### config.mk
export PLATFORM = ihp-sg13g2
export DESIGN_NAME = mem_access_ctrl
export DESIGN_NICKNAME = d
export VERILOG_FILES = /design/src/rtl/mem_access_ctrl.sv
export SDC_FILE = /design/constraint.sdc
export NUM_CORES = 1
export LEC_CHECK = 0
export BUFFER_PORTS_ARGS = -buffer_cell sg13g2_buf_4
export CORE_ASPECT_RATIO = 1.4
export CORE_MARGIN = 18
export CORE_UTILIZATION = 45
export DETAILED_ROUTE_END_ITERATION = 16
export GPL_ROUTABILITY_DRIVEN = 0
export PLACE_DENSITY = 0.82
export SLEW_MARGIN = 20
export SYNTH_ARGS = -nofsm -noshare
export SYNTH_HDL_FRONTEND = slang
export SYNTH_SLANG_ARGS = --single-unit
### constraint.sdc
create_clock -name clk -period 2.8 [get_ports clk]
set_clock_uncertainty 0.1 [all_clocks]
set_input_delay 0.14 -clock clk [delete_from_list [all_inputs] [get_ports clk]]
set_output_delay 0.14 -clock clk [all_outputs]
set_load 0.005 [all_outputs]
### src/rtl/mem_access_ctrl.sv
`default_nettype none
// ============================================================================
//  Module      : mem_access_ctrl
//  Description : Single-outstanding memory access controller. It accepts one
//                read or write request from the control FSM, drives a
//                request/acknowledge memory bus, and reports completion with
//                a one-cycle done pulse. If no acknowledge arrives within
//                TIMEOUT_CYC bus cycles, the access ends with err set.
//  Revision    : 1.0  initial release
// ----------------------------------------------------------------------------
//  Ports
//    clk        in   single clock, rising edge
//    rst_n      in   asynchronous active-low reset
//    rd_req     in   read request (memory-read enable)
//    wr_req     in   write request (MemWrite); takes priority over rd_req
//    addr       in   [AW]   byte address of the access
//    wdata      in   [DW]   write data
//    wstrb      in   [DW/8] byte-lane write enables
//    busy       out  high whenever the controller is not idle
//    done       out  one-cycle completion pulse
//    rdata      out  [DW]   last successfully read data
//    err        out  access ended by timeout (valid with done)
//    bus_req    out  memory request, held until ack or timeout
//    bus_we     out  1 = write, 0 = read
//    bus_addr   out  [AW]   word-aligned address
//    bus_wdata  out  [DW]   write data to memory
//    bus_wstrb  out  [DW/8] byte enables to memory (zero on reads)
//    bus_ack    in   memory completion strobe
//    bus_rdata  in   [DW]   memory read data, valid with bus_ack
// ============================================================================
module mem_access_ctrl #(
    parameter int AW          = 32,
    parameter int DW          = 32,
    parameter int TIMEOUT_CYC = 16
) (
    input  logic            clk,
    input  logic            rst_n,
    input  logic            rd_req,
    input  logic            wr_req,
    input  logic [AW-1:0]   addr,
    input  logic [DW-1:0]   wdata,
    input  logic [DW/8-1:0] wstrb,
    output logic            busy,
    output logic            done,
    output logic [DW-1:0]   rdata,
    output logic            err,
    output logic            bus_req,
    output logic            bus_we,
    output logic [AW-1:0]   bus_addr,
    output logic [DW-1:0]   bus_wdata,
    output logic [DW/8-1:0] bus_wstrb,
    input  logic            bus_ack,
    input  logic [DW-1:0]   bus_rdata
);

    // A one-cycle timeout still needs a 1-bit counter to exist.
    localparam int              c_cnt_w     = (TIMEOUT_CYC > 1) ? $clog2(TIMEOUT_CYC) : 1;
    localparam logic [c_cnt_w-1:0] c_cnt_last = c_cnt_w'(TIMEOUT_CYC - 1);
    // Clears address bits [1:0] to produce a word-aligned bus address.
    localparam logic [AW-1:0]   c_word_mask = ~(AW'(3));

    typedef enum logic [1:0] {
        ST_IDLE = 2'd0,
        ST_BUS  = 2'd1,
        ST_DONE = 2'd2
    } state_t;

    state_t              r_state;
    state_t              w_state_nxt;

    logic [c_cnt_w-1:0]  r_cnt;
    logic                r_bus_req;
    logic                r_bus_we;
    logic [AW-1:0]       r_bus_addr;
    logic [DW-1:0]       r_bus_wdata;
    logic [DW/8-1:0]     r_bus_wstrb;
    logic [DW-1:0]       r_rdata;
    logic                r_err;

    logic                w_start;
    logic                w_ack;
    logic                w_timeout;

    // Requests are only looked at in IDLE; anything arriving while busy is dropped.
    assign w_start   = (r_state == ST_IDLE) && (rd_req || wr_req);
    assign w_ack     = (r_state == ST_BUS)  && bus_ack;
    // An ack on the final wait cycle wins over the timeout.
    assign w_timeout = (r_state == ST_BUS)  && !bus_ack && (r_cnt == c_cnt_last);

    // ------------------------------------------------------------------
    // State register
    // ------------------------------------------------------------------
    always_ff @(posedge clk or negedge rst_n) begin
        if (!rst_n) begin
            r_state <= ST_IDLE;
        end else begin
            r_state <= w_state_nxt;
        end
    end

    // ------------------------------------------------------------------
    // Next-state logic
    // ------------------------------------------------------------------
    always_comb begin
        w_state_nxt = r_state;
        case (r_state)
            ST_IDLE: if (w_start)              w_state_nxt = ST_BUS;
            ST_BUS:  if (w_ack || w_timeout)   w_state_nxt = ST_DONE;
            ST_DONE:                           w_state_nxt = ST_IDLE;
            default:                           w_state_nxt = ST_IDLE;
        endcase
    end

    // ------------------------------------------------------------------
    // Bus interface, timeout counter and result registers
    // ------------------------------------------------------------------
    always_ff @(posedge clk or negedge rst_n) begin
        if (!rst_n) begin
            r_cnt       <= '0;
            r_bus_req   <= 1'b0;
            r_bus_we    <= 1'b0;
            r_bus_addr  <= '0;
            r_bus_wdata <= '0;
            r_bus_wstrb <= '0;
            r_rdata     <= '0;
            r_err       <= 1'b0;
        end else if (w_start) begin
            // Write wins when both requests are present.
            r_cnt       <= '0;
            r_bus_req   <= 1'b1;
            r_bus_we    <= wr_req;
            r_bus_addr  <= addr & c_word_mask;
            r_bus_wdata <= wdata;
            r_bus_wstrb <= wr_req ? wstrb : '0;
        end else if (w_ack) begin
            r_bus_req <= 1'b0;
            r_err     <= 1'b0;
            if (!r_bus_we) begin
                r_rdata <= bus_rdata;
            end
        end else if (w_timeout) begin
            // rdata keeps the last good read value.
            r_bus_req <= 1'b0;
            r_err     <= 1'b1;
        end else if (r_state == ST_BUS) begin
            // Stops at c_cnt_last because that value always leaves BUS.
            r_cnt <= r_cnt + 1'b1;
        end
    end

    assign busy      = (r_state != ST_IDLE);
    assign done      = (r_state == ST_DONE);
    assign rdata     = r_rdata;
    assign err       = r_err;
    assign bus_req   = r_bus_req;
    assign bus_we    = r_bus_we;
    assign bus_addr  = r_bus_addr;
    assign bus_wdata = r_bus_wdata;
    assign bus_wstrb = r_bus_wstrb;

endmodule
`default_nettype wire
==> results.yml, run 1 <==
outcome:
  status: "complete, but fails checks"
  failed_checks: "fanout limit"
pwr:
  power_frac_comb: 0.302
  power.density_nw_per_um2: 515.4
  p_int_mw: 5.298
  power_frac_clock: 0.195
  p_leak_nw: 391.8
  swShare: 0.2158
  p_seq_frac: 0.503
  p_sw_mw: 1.458
  peakVddDrop_mv: 5.005
critical_path:
  critical_path_class: "primary input to flip-flop"
  critPathRequiredTime_ns: 2.87
  worstPathCellList: "dlygate4sd3_1, buf_4, or2_1, and2_1, buf_1, buf_1, mux2_1"
  crit_family: "buffers and inverters"
  arrival_ns: 1.71
  worst-path-buf-inv: 4
  end_kind: "flip-flop"
  worstPathMaxFanout: 8
  slowest_stage: "dlygate4sd3_1"
  start_kind: "primary input"
  path_common_cell: "buf_1"
  max_stage_delay_ns: 0.37
logic_synthesis:
  synth_top_area_cell: "dfrbpq_1"
  ys_seq_area_frac: 0.6820
  synthDistinctLibCells: 25
  syn_area_um2: 7686
  yosysWarningCount: 1
  synth_top_area_share: 0.6820
  synthFlopType: "dfrbpq_1"
  synth_area_leaders: "dfrbpq_1 (68%), mux2_1 (22%), buf_8 (3.4%), inv_1 (0.78%), a21oi_1 (0.71%)"
  synth_cells: 264
  synth.most_common_cell: "dfrbpq_1"
  syn_area_per_cell_um2: 29.11
  synth_commonest_cells: "dfrbpq_1 (107), mux2_1 (95), buf_8 (11), inv_1 (11), a21oi_1 (6)"
  ys_seq_elements: 107
global_routing:
  grt_pass1_vias: 3717
  grt_max_degree: 17
  grt_use_total: 0.1087
  grt-ovfl-total: 0
  grt_pass1_wl_mm: 32.01
  grt_antenna_before_repair: 0
worst_hold_path:
  hp-class: "primary input to flip-flop"
floorplanning:
  fp.coreArea_um2: 16620
  die_h_um: 190.6
  die-area_um2: 27920
  ioPinCount: 210
  die_w_um: 146.5
  n_tap_cell: 0
  start_util: 0.4624
  rows: 40
clock_network:
  clock_latency_ns: 0.29
  cts.clk_slew.worst_paths_ns: 0.03
  cts_tree: "done"
  cts_resized: 0
  cts_inserted_buffers: 17
  cts_buffer_depth: 2
  clock_sinks: 107
  cts_root_buf: "buf_8"
  htreeDepth: 4
layout:
  fillers: 516
  areaGrowthSynthToFinish_pct: 70.59
  multi_input_area_um2: 2103
  final-instance-count-excl-fill: 615
  n_antenna_cell: 0
  seqCellArea_um2: 5242
  nets: 717
  layout-drive-gt1-share: 0.3659
timing:
  tns_ns: 0
  period_share: 0.5837
  worst_pin_slew_ns: 0.3714
  fin_crit_ns: 1.634
  drv_fanout: 1
  fmax_mhz: 611.8
  maxSlewHeadroom: 0.8519
  whs_ns: 0.1110
  rsz0062_at_grt: "false"
  final.setup.worst_slack_ns: 1.166
  finalHoldViolations: 0
  maxSlewViolCount: 0
  setup_viol: 0
place:
  pre_cts_ws_ns: 1.328
  portBuffers: 205
  placed_cells: 488
  hpwl_mm: 14.72
detailed_routing:
  finalWirelength_mm: 22.06
  ant_nets: 0
  firstDrtPassIters: 4
  wl_metal3_mm: 7.984
  initialDrtViolationCount: 280
  vias: 3441
  avgRoutedWirePerCell_um: 35.87
  route.detailed.drc: 0
  wl_metal2_mm: 13.22
  top_layer_used: "Metal5"
  routed-wl-metal4_um: 840
  via_per_inst: 5.595
flow_run:
  maxCapViolCount: 0
-- power by group through the flow --
stage                     combinational (mW)  clock (mW)  sequential [mW]
after CTS                               2.00        1.31             3.37
after floorplan                        0.828           0             3.31
after global placement                  1.84           0             3.35
final                                   2.04        1.32             3.40
after detailed placement                1.87           0             3.38
after global routing                    2.17        1.38             3.45
-- layout by cell type (no fill, tap or decap), types with 2 or more instances in the layout --
cell type      Yosys  layout
and2_1             2       2
buf_4              0     205
and4_1             2       2
mux2_1            95      95
buf_16             0      16
tielo              1       2
nand3_1            5       5
dfrbpq_1         107     107
o21ai_1            5       5
a21oi_1            6       6
dlygate4sd3_1      0     105
inv_1             11      16
nor2b_1            3       3
buf_1              2      31
a21o_1             2       2
-- final timing paths --
check | start | to | slack [ns] | depth (start not counted)
setup / recovery | wr_req | bus_addr[18]$_DFFE_PN0P_ | 1.17 | 7
hold / removal | rd_req | r_cnt[0]$_DFFE_PN0P_ | 0.11 | 4
setup reg to reg | r_state[0]$_DFFE_PN0P_ | bus_addr[18]$_DFFE_PN0P_ | 1.31 | 5
hold reg to reg | err$_DFFE_PN0P_ | err$_DFFE_PN0P_ | 0.19 | 2
max in group asynchronous | rst_n | bus_wdata[26]$_DFFE_PN0P_ | 1.86 | 4
min in group asynchronous | rst_n | bus_addr[23]$_DFFE_PN0P_ | 0.14 | 2
-- per-stage QoR --
stage | power (mW) | instance area, um2 | util
2_1_floorplan | 4.141 | 7693 | -
3_3_place_gp | 5.185 | 10620 | 0.6390
3_5_place_dp | 5.252 | 10620 | 0.6390
4_1_cts | 6.671 | 13080 | 0.7869
5_1_grt | 7.009 | 13110 | 0.7889
6_report | 6.757 | 13110 | 0.7889
-- area by class of cell --
class | count | share of cell area
sequential | 107 | 0.3998
timing repair buffer | 341 | 0.3749
multi-input combinational | 132 | 0.1604
clock buffer | 17 | 0.05715
inverter | 11 | 0.004567
clock inverter | 5 | 0.002076
tie | 2 | 0.001107
-- worst reg2reg max path: stages (launching register included) --
cell      delay (ns)
dfrbpq_1        0.21
nor2_2          0.08
and2_1          0.22
buf_1           0.24
buf_1           0.27
mux2_1          0.24
-- routing by layer --
layer,up-vias,track usage
Metal4,6,0.003993
Metal3,85,0.1350
Metal5,-,0
Metal2,1637,0.3205
Metal1,1713,-
-- kinds of logic (layout without fill, tap and decap cells) --
group | after synthesis | count (layout) | share of synthesized area
buffers and inverters | 24 | 374 | 0.04344
AND/OR/NAND/NOR | 23 | 23 | 0.03116
multiplexers | 95 | 95 | 0.2243
other | 1 | 2 | 0.0009443
AO/OA/AOI/OAI | 14 | 14 | 0.01818
flip-flops | 107 | 107 | 0.6820
-- sequential cells by signal, summed over array words and instances (netlist names) --
register,count
bus_req,1
err,1
bus_wdata,32
r_state,2
bus_wstrb,4
r_cnt,4
bus_addr,30
bus_we,1
rdata,32
-- repair_timing --
action | in CTS | in global routing
hold buffers | 103 | 2
endpoints found under the hold margin | 102 | 2
setup buffers | 0 | 0
No activity file was read; power rests on OpenSTA's default activity.
==> run 2, diff against run 1 <==
CORE_UTILIZATION = 43   (was 45)
clock period = 1.4 ns   (was 2.8 ns; I/O delays follow)
==> results.yml, run 2 (synthesis gave the netlist of run 1 again) <==
outcome:
  status: "complete, but fails checks"
  failed_checks: "fanout limit"
clock_network:
  cts_resized: 0
  cts_setup_buffers: 0
  cts_root_buf: "buf_8"
  cts.clk_slew.worst_paths_ns: 0.03
  clock_sinks: 107
  ctsHoldBuffers: 105
  cts_buffer_depth: 2
  cts_inserted_buffers: 17
  htreeDepth: 4
  cts_tree: "done"
  clock_latency_ns: 0.30
layout:
  areaGrowthSynthToFinish_pct: 72.64
  final_cell_mix: "buf_4 (206), dfrbpq_1 (107), dlygate4sd3_1 (106)"
  layout-drive-gt1-share: 0.3816
  final-instance-count-excl-fill: 629
  n_antenna_cell: 0
  nets: 731
  final_common_cell: "buf_4"
  fin_util: 0.7622
detailed_routing:
  wl_metal3_mm: 7.490
  wl_metal2_mm: 11.96
  finalWirelength_mm: 19.76
  route.detailed.drc: 0
  routed-wl-metal4_um: 313
  vias: 3339
  avgRoutedWirePerCell_um: 31.42
  ant_nets: 0
  firstDrtPassIters: 4
  initialDrtViolationCount: 191
  via_per_inst: 5.308
pwr:
  total_power_mw: 13.35
  peakVddDrop_mv: 14.13
  p_leak_nw: 431.5
  power.density_nw_per_um2: 1006
critical_path:
  reg2reg_depth: 5
  rr_startpoint: "r_state[0]$_DFFE_PN0P_"
  end_kind: "flip-flop"
  max_stage_delay_ns: 0.36
  reg2reg_slack_ns: 0.13
  path_common_cell: "buf_2"
  timing.rr.end: "bus_wstrb[2]$_DFFE_PN0P_"
  arrival_ns: 1.35
  critPathRequiredTime_ns: 1.48
  worstPathCellList: "dlygate4sd3_1, buf_4, or2_1, and2_1, buf_2, buf_2, mux2_1"
  start_kind: "primary input"
  worstPathMaxFanout: 8
  slowest_stage: "dlygate4sd3_1"
  critical_path_class: "primary input to flip-flop"
  startpoint: "wr_req"
global_routing:
  grt_pass1_vias: 3717
  grt_use_total: 0.09388
  grt_pass1_wl_mm: 28.94
  grt_antenna_before_repair: 0
  grt-ovfl-total: 0
  grt_max_degree: 17
timing:
  setup_viol: 0
  maxSlewViolCount: 0
  finalHoldViolations: 0
  tns_ns: 0
  fin_crit_ns: 1.272
  drv_fanout: 1
  worst_pin_slew_ns: 0.2551
  fmax_mhz: 786.0
  rsz0062_at_grt: "false"
  period_share: 0.9088
  maxSlewHeadroom: 0.8983
place:
  placed_cells: 501
  portBuffers: 205
  hpwl_mm: 14.28
floorplanning:
  start_util: 0.4415
  die_h_um: 194.2
  rows: 41
  fp.coreArea_um2: 17410
  die-area_um2: 28930
  ioPinCount: 210
  n_tap_cell: 0
  die_w_um: 149.0
worst_hold_path:
  holdCritStartpoint: "rd_req"
  worstHoldPathCells: 4
  hp-class: "primary input to flip-flop"
  holdPathEnd: "r_cnt[0]$_DFFE_PN0P_"
flow_run:
  maxCapViolCount: 0
## run 2: changes by cell type in the layout (fill, tap and decap cells not counted), sizes merged
| cell | delta |
|---|---|
| buf | +13 |
| dlygate4sd3 | +1 |
## run 2: worst max path at each step
stage	to	slack [ns]
after floorplan	rdata[10]$_DFFE_PN0P_	0.35
after global placement	bus_addr[22]$_DFFE_PN0P_	0.19
after detailed placement	bus_wdata[17]$_DFFE_PN0P_	0.16
after CTS	bus_addr[22]$_DFFE_PN0P_	0.14
after global routing	bus_addr[22]$_DFFE_PN0P_	0.05
final	bus_addr[22]$_DFFE_PN0P_	0.13
## run 2: final cells by class
type | count | area [um2]
flip-flops and latches | 107 | 5242
repair buffers | 355 | 5073
fillers | 578 | 4139
multi-input cells | 132 | 2103
clock buffers | 17 | 749.3
inverters | 11 | 59.88
clock inverters | 5 | 27.22
tie cells | 2 | 14.52
## run 2: report_power, final
part | total (mW) | switching (mW) | internal, mW
Clock | 2.56 | 0.836 | 1.72
Sequential | 6.75 | 0.591 | 6.16
Combinational | 4.03 | 1.26 | 2.78
Total | 13.3 | 2.68 | 10.7
## run 2: worst max-delay path, delay by kind of cell
kind / cells / cell delay, ns
buffers and inverters: 4 / 0.81
multiplexers: 1 / 0.20
AND/OR/NAND/NOR: 2 / 0.27
## run 2: metal layers
metal / part of all wire / GRT usage / vias up
Metal3: 0.38 / 0.1255 / 40
Metal4: 0.016 / 0 / 0
Metal1: - / - / 1742
Metal5: 0 / 0 / -
Metal2: 0.61 / 0.2671 / 1557
## run 2: stage by stage
step                      worst slack, ns  instance area [um2]  hold slack [ns]
after floorplan                    0.3532                 7693          0.04161
after global placement             0.1911                10750           0.1362
after detailed placement           0.1623                10760           0.1409
after CTS                          0.1385                13250          -0.1214
after global routing              0.05078                13270          0.02059
final                              0.1277                13270          0.02298
==> run 3, diff against run 2 <==
CORE_UTILIZATION = 39   (was 43)
PLACE_DENSITY = 0.73   (was 0.82)
clock period = 1.2 ns   (was 1.4 ns; I/O delays follow)
==> results.yml, run 3 (synthesis gave the netlist of run 1 again) <==
critical_path:
  critical_path_class: "primary input to flip-flop"
  reg2reg_slack_ns: 0.10
  critPathRequiredTime_ns: 1.27
  start_kind: "primary input"
  rr_startpoint: "r_state[0]$_DFFE_PN0P_"
  timing.rr.end: "bus_addr[26]$_DFFE_PN0P_"
  worstPathMaxFanout: 8
  reg2reg_depth: 5
  startpoint: "wr_req"
  end_kind: "flip-flop"
  arrival_ns: 1.22
flow_run:
  maxCapViolCount: 0
pwr:
  peakVddDrop_mv: 15.77
  p_leak_nw: 539.7
  power.density_nw_per_um2: 1178
timing:
  maxSlewViolCount: 0
  drv_fanout: 1
  finalHoldViolations: 0
  maxSlewHeadroom: 0.8979
  tns_ns: 0
  fin_crit_ns: 1.145
  rsz0062_at_grt: "false"
  worst_pin_slew_ns: 0.2561
  setup_viol: 0
  whs_ns: 0.1983
  period_share: 0.9540
  fmax_mhz: 873.5
detailed_routing:
  firstDrtPassIters: 4
  ant_nets: 0
  routed-wl-metal4_um: 367
  vias: 3253
  top_layer_used: "Metal4"
  wl_metal2_mm: 12.24
  avgRoutedWirePerCell_um: 32.04
  finalWirelength_mm: 19.80
  route.detailed.drc: 0
  via_per_inst: 5.264
  initialDrtViolationCount: 115
  wl_metal3_mm: 7.193
place:
  hpwl_mm: 14.27
  post_dp_cell_area_um2: 10790
  portBuffers: 205
layout:
  post-route-cell-area_um2: 13230
  nets: 720
  fillers: 762
  layout-drive-gt1-share: 0.3932
  seqCellArea_um2: 5242
  final_cell_mix: "buf_4 (209), dfrbpq_1 (107), dlygate4sd3_1 (102)"
  areaGrowthSynthToFinish_pct: 72.17
  final_common_cell: "buf_4"
  multi_input_area_um2: 2103
  n_antenna_cell: 0
clock_network:
  cts_root_buf: "buf_8"
  htreeDepth: 4
  cts_tree: "done"
  clock_sinks: 107
  cts_setup_buffers: 0
  cts_buffer_depth: 2
  cts_inserted_buffers: 17
  cts.clk_slew.worst_paths_ns: 0.03
  clock_latency_ns: 0.29
floorplanning:
  fp.coreArea_um2: 19190
  rows: 43
  die_h_um: 202.1
  start_util: 0.4005
  ioPinCount: 210
  die-area_um2: 31250
  die_w_um: 154.6
  n_tap_cell: 0
worst_hold_path:
  holdPathEnd: "err$_DFFE_PN0P_"
  holdCritStartpoint: "err$_DFFE_PN0P_"
  worstHoldPathCells: 2
  hp-class: "flip-flop to flip-flop"
outcome:
  status: "complete, but fails checks"
  failed_checks: "fanout limit"
global_routing:
  grt_pass1_wl_mm: 28.97
  grt_max_degree: 17
  grt_pass1_vias: 3572
  grt_antenna_before_repair: 0
  grt-ovfl-total: 0
  grt_use_total: 0.08584
run 3: how the worst max path moves through the flow:
stage / end / depth (start not counted)
after detailed placement: bus_wdata[20]$_DFFE_PN0P_ / 5
after global routing: bus_addr[26]$_DFFE_PN0P_ / 7
after floorplan: rdata[10]$_DFFE_PN0P_ / 4
final: bus_addr[26]$_DFFE_PN0P_ / 7
after CTS: bus_wdata[20]$_DFFE_PN0P_ / 7
after global placement: bus_wdata[11]$_DFFE_PN0P_ / 5
run 3: repair_timing:
item / in CTS / in global routing
resized for setup: 0 / 2
endpoints found under the setup margin: 0 / 8
hold endpoints to repair: 117 / 0
hold buffers: 102 / 0
run 3: stage by stage:
step / setup slack [ns] / instances / util / total power, mW
5_1_grt: 0.009688 / 618 / 0.6895 / 16.20
3_5_place_dp: 0.08356 / 494 / 0.5620 / 12.35
2_1_floorplan: 0.1532 / 265 / - / 9.662
6_report: 0.05521 / 618 / 0.6895 / 15.58
4_1_cts: 0.02983 / 618 / 0.6893 / 15.60
3_3_place_gp: 0.1079 / 494 / 0.5620 / 12.24
run 3: layout make-up:
class                      count  share of cell area
tie                            2            0.001097
clock inverter                 5            0.002057
inverter                      11            0.004525
multi-input combinational    132              0.1589
sequential                   107              0.3961
timing repair buffer         344              0.3806
clock buffer                  17             0.05663
run 3: layer usage:
layer,GRT usage,up-vias
Metal5,0,-
Metal4,0.005018,0
Metal3,0.1094,34
Metal2,0.2446,1502
Metal1,-,1717
run 3: where the power goes:
group          internal, mW  switching, mW
Clock                  2.01          0.993
Sequential             7.19          0.664
Combinational          3.25           1.48
Total                  12.4           3.14
run 3: critical path, stage by stage:
cell,delay [ns]
dlygate4sd3_1,0.35
buf_4,0.10
or2_1,0.09
and2_1,0.14
buf_8,0.11
buf_1,0.15
mux2_1,0.20
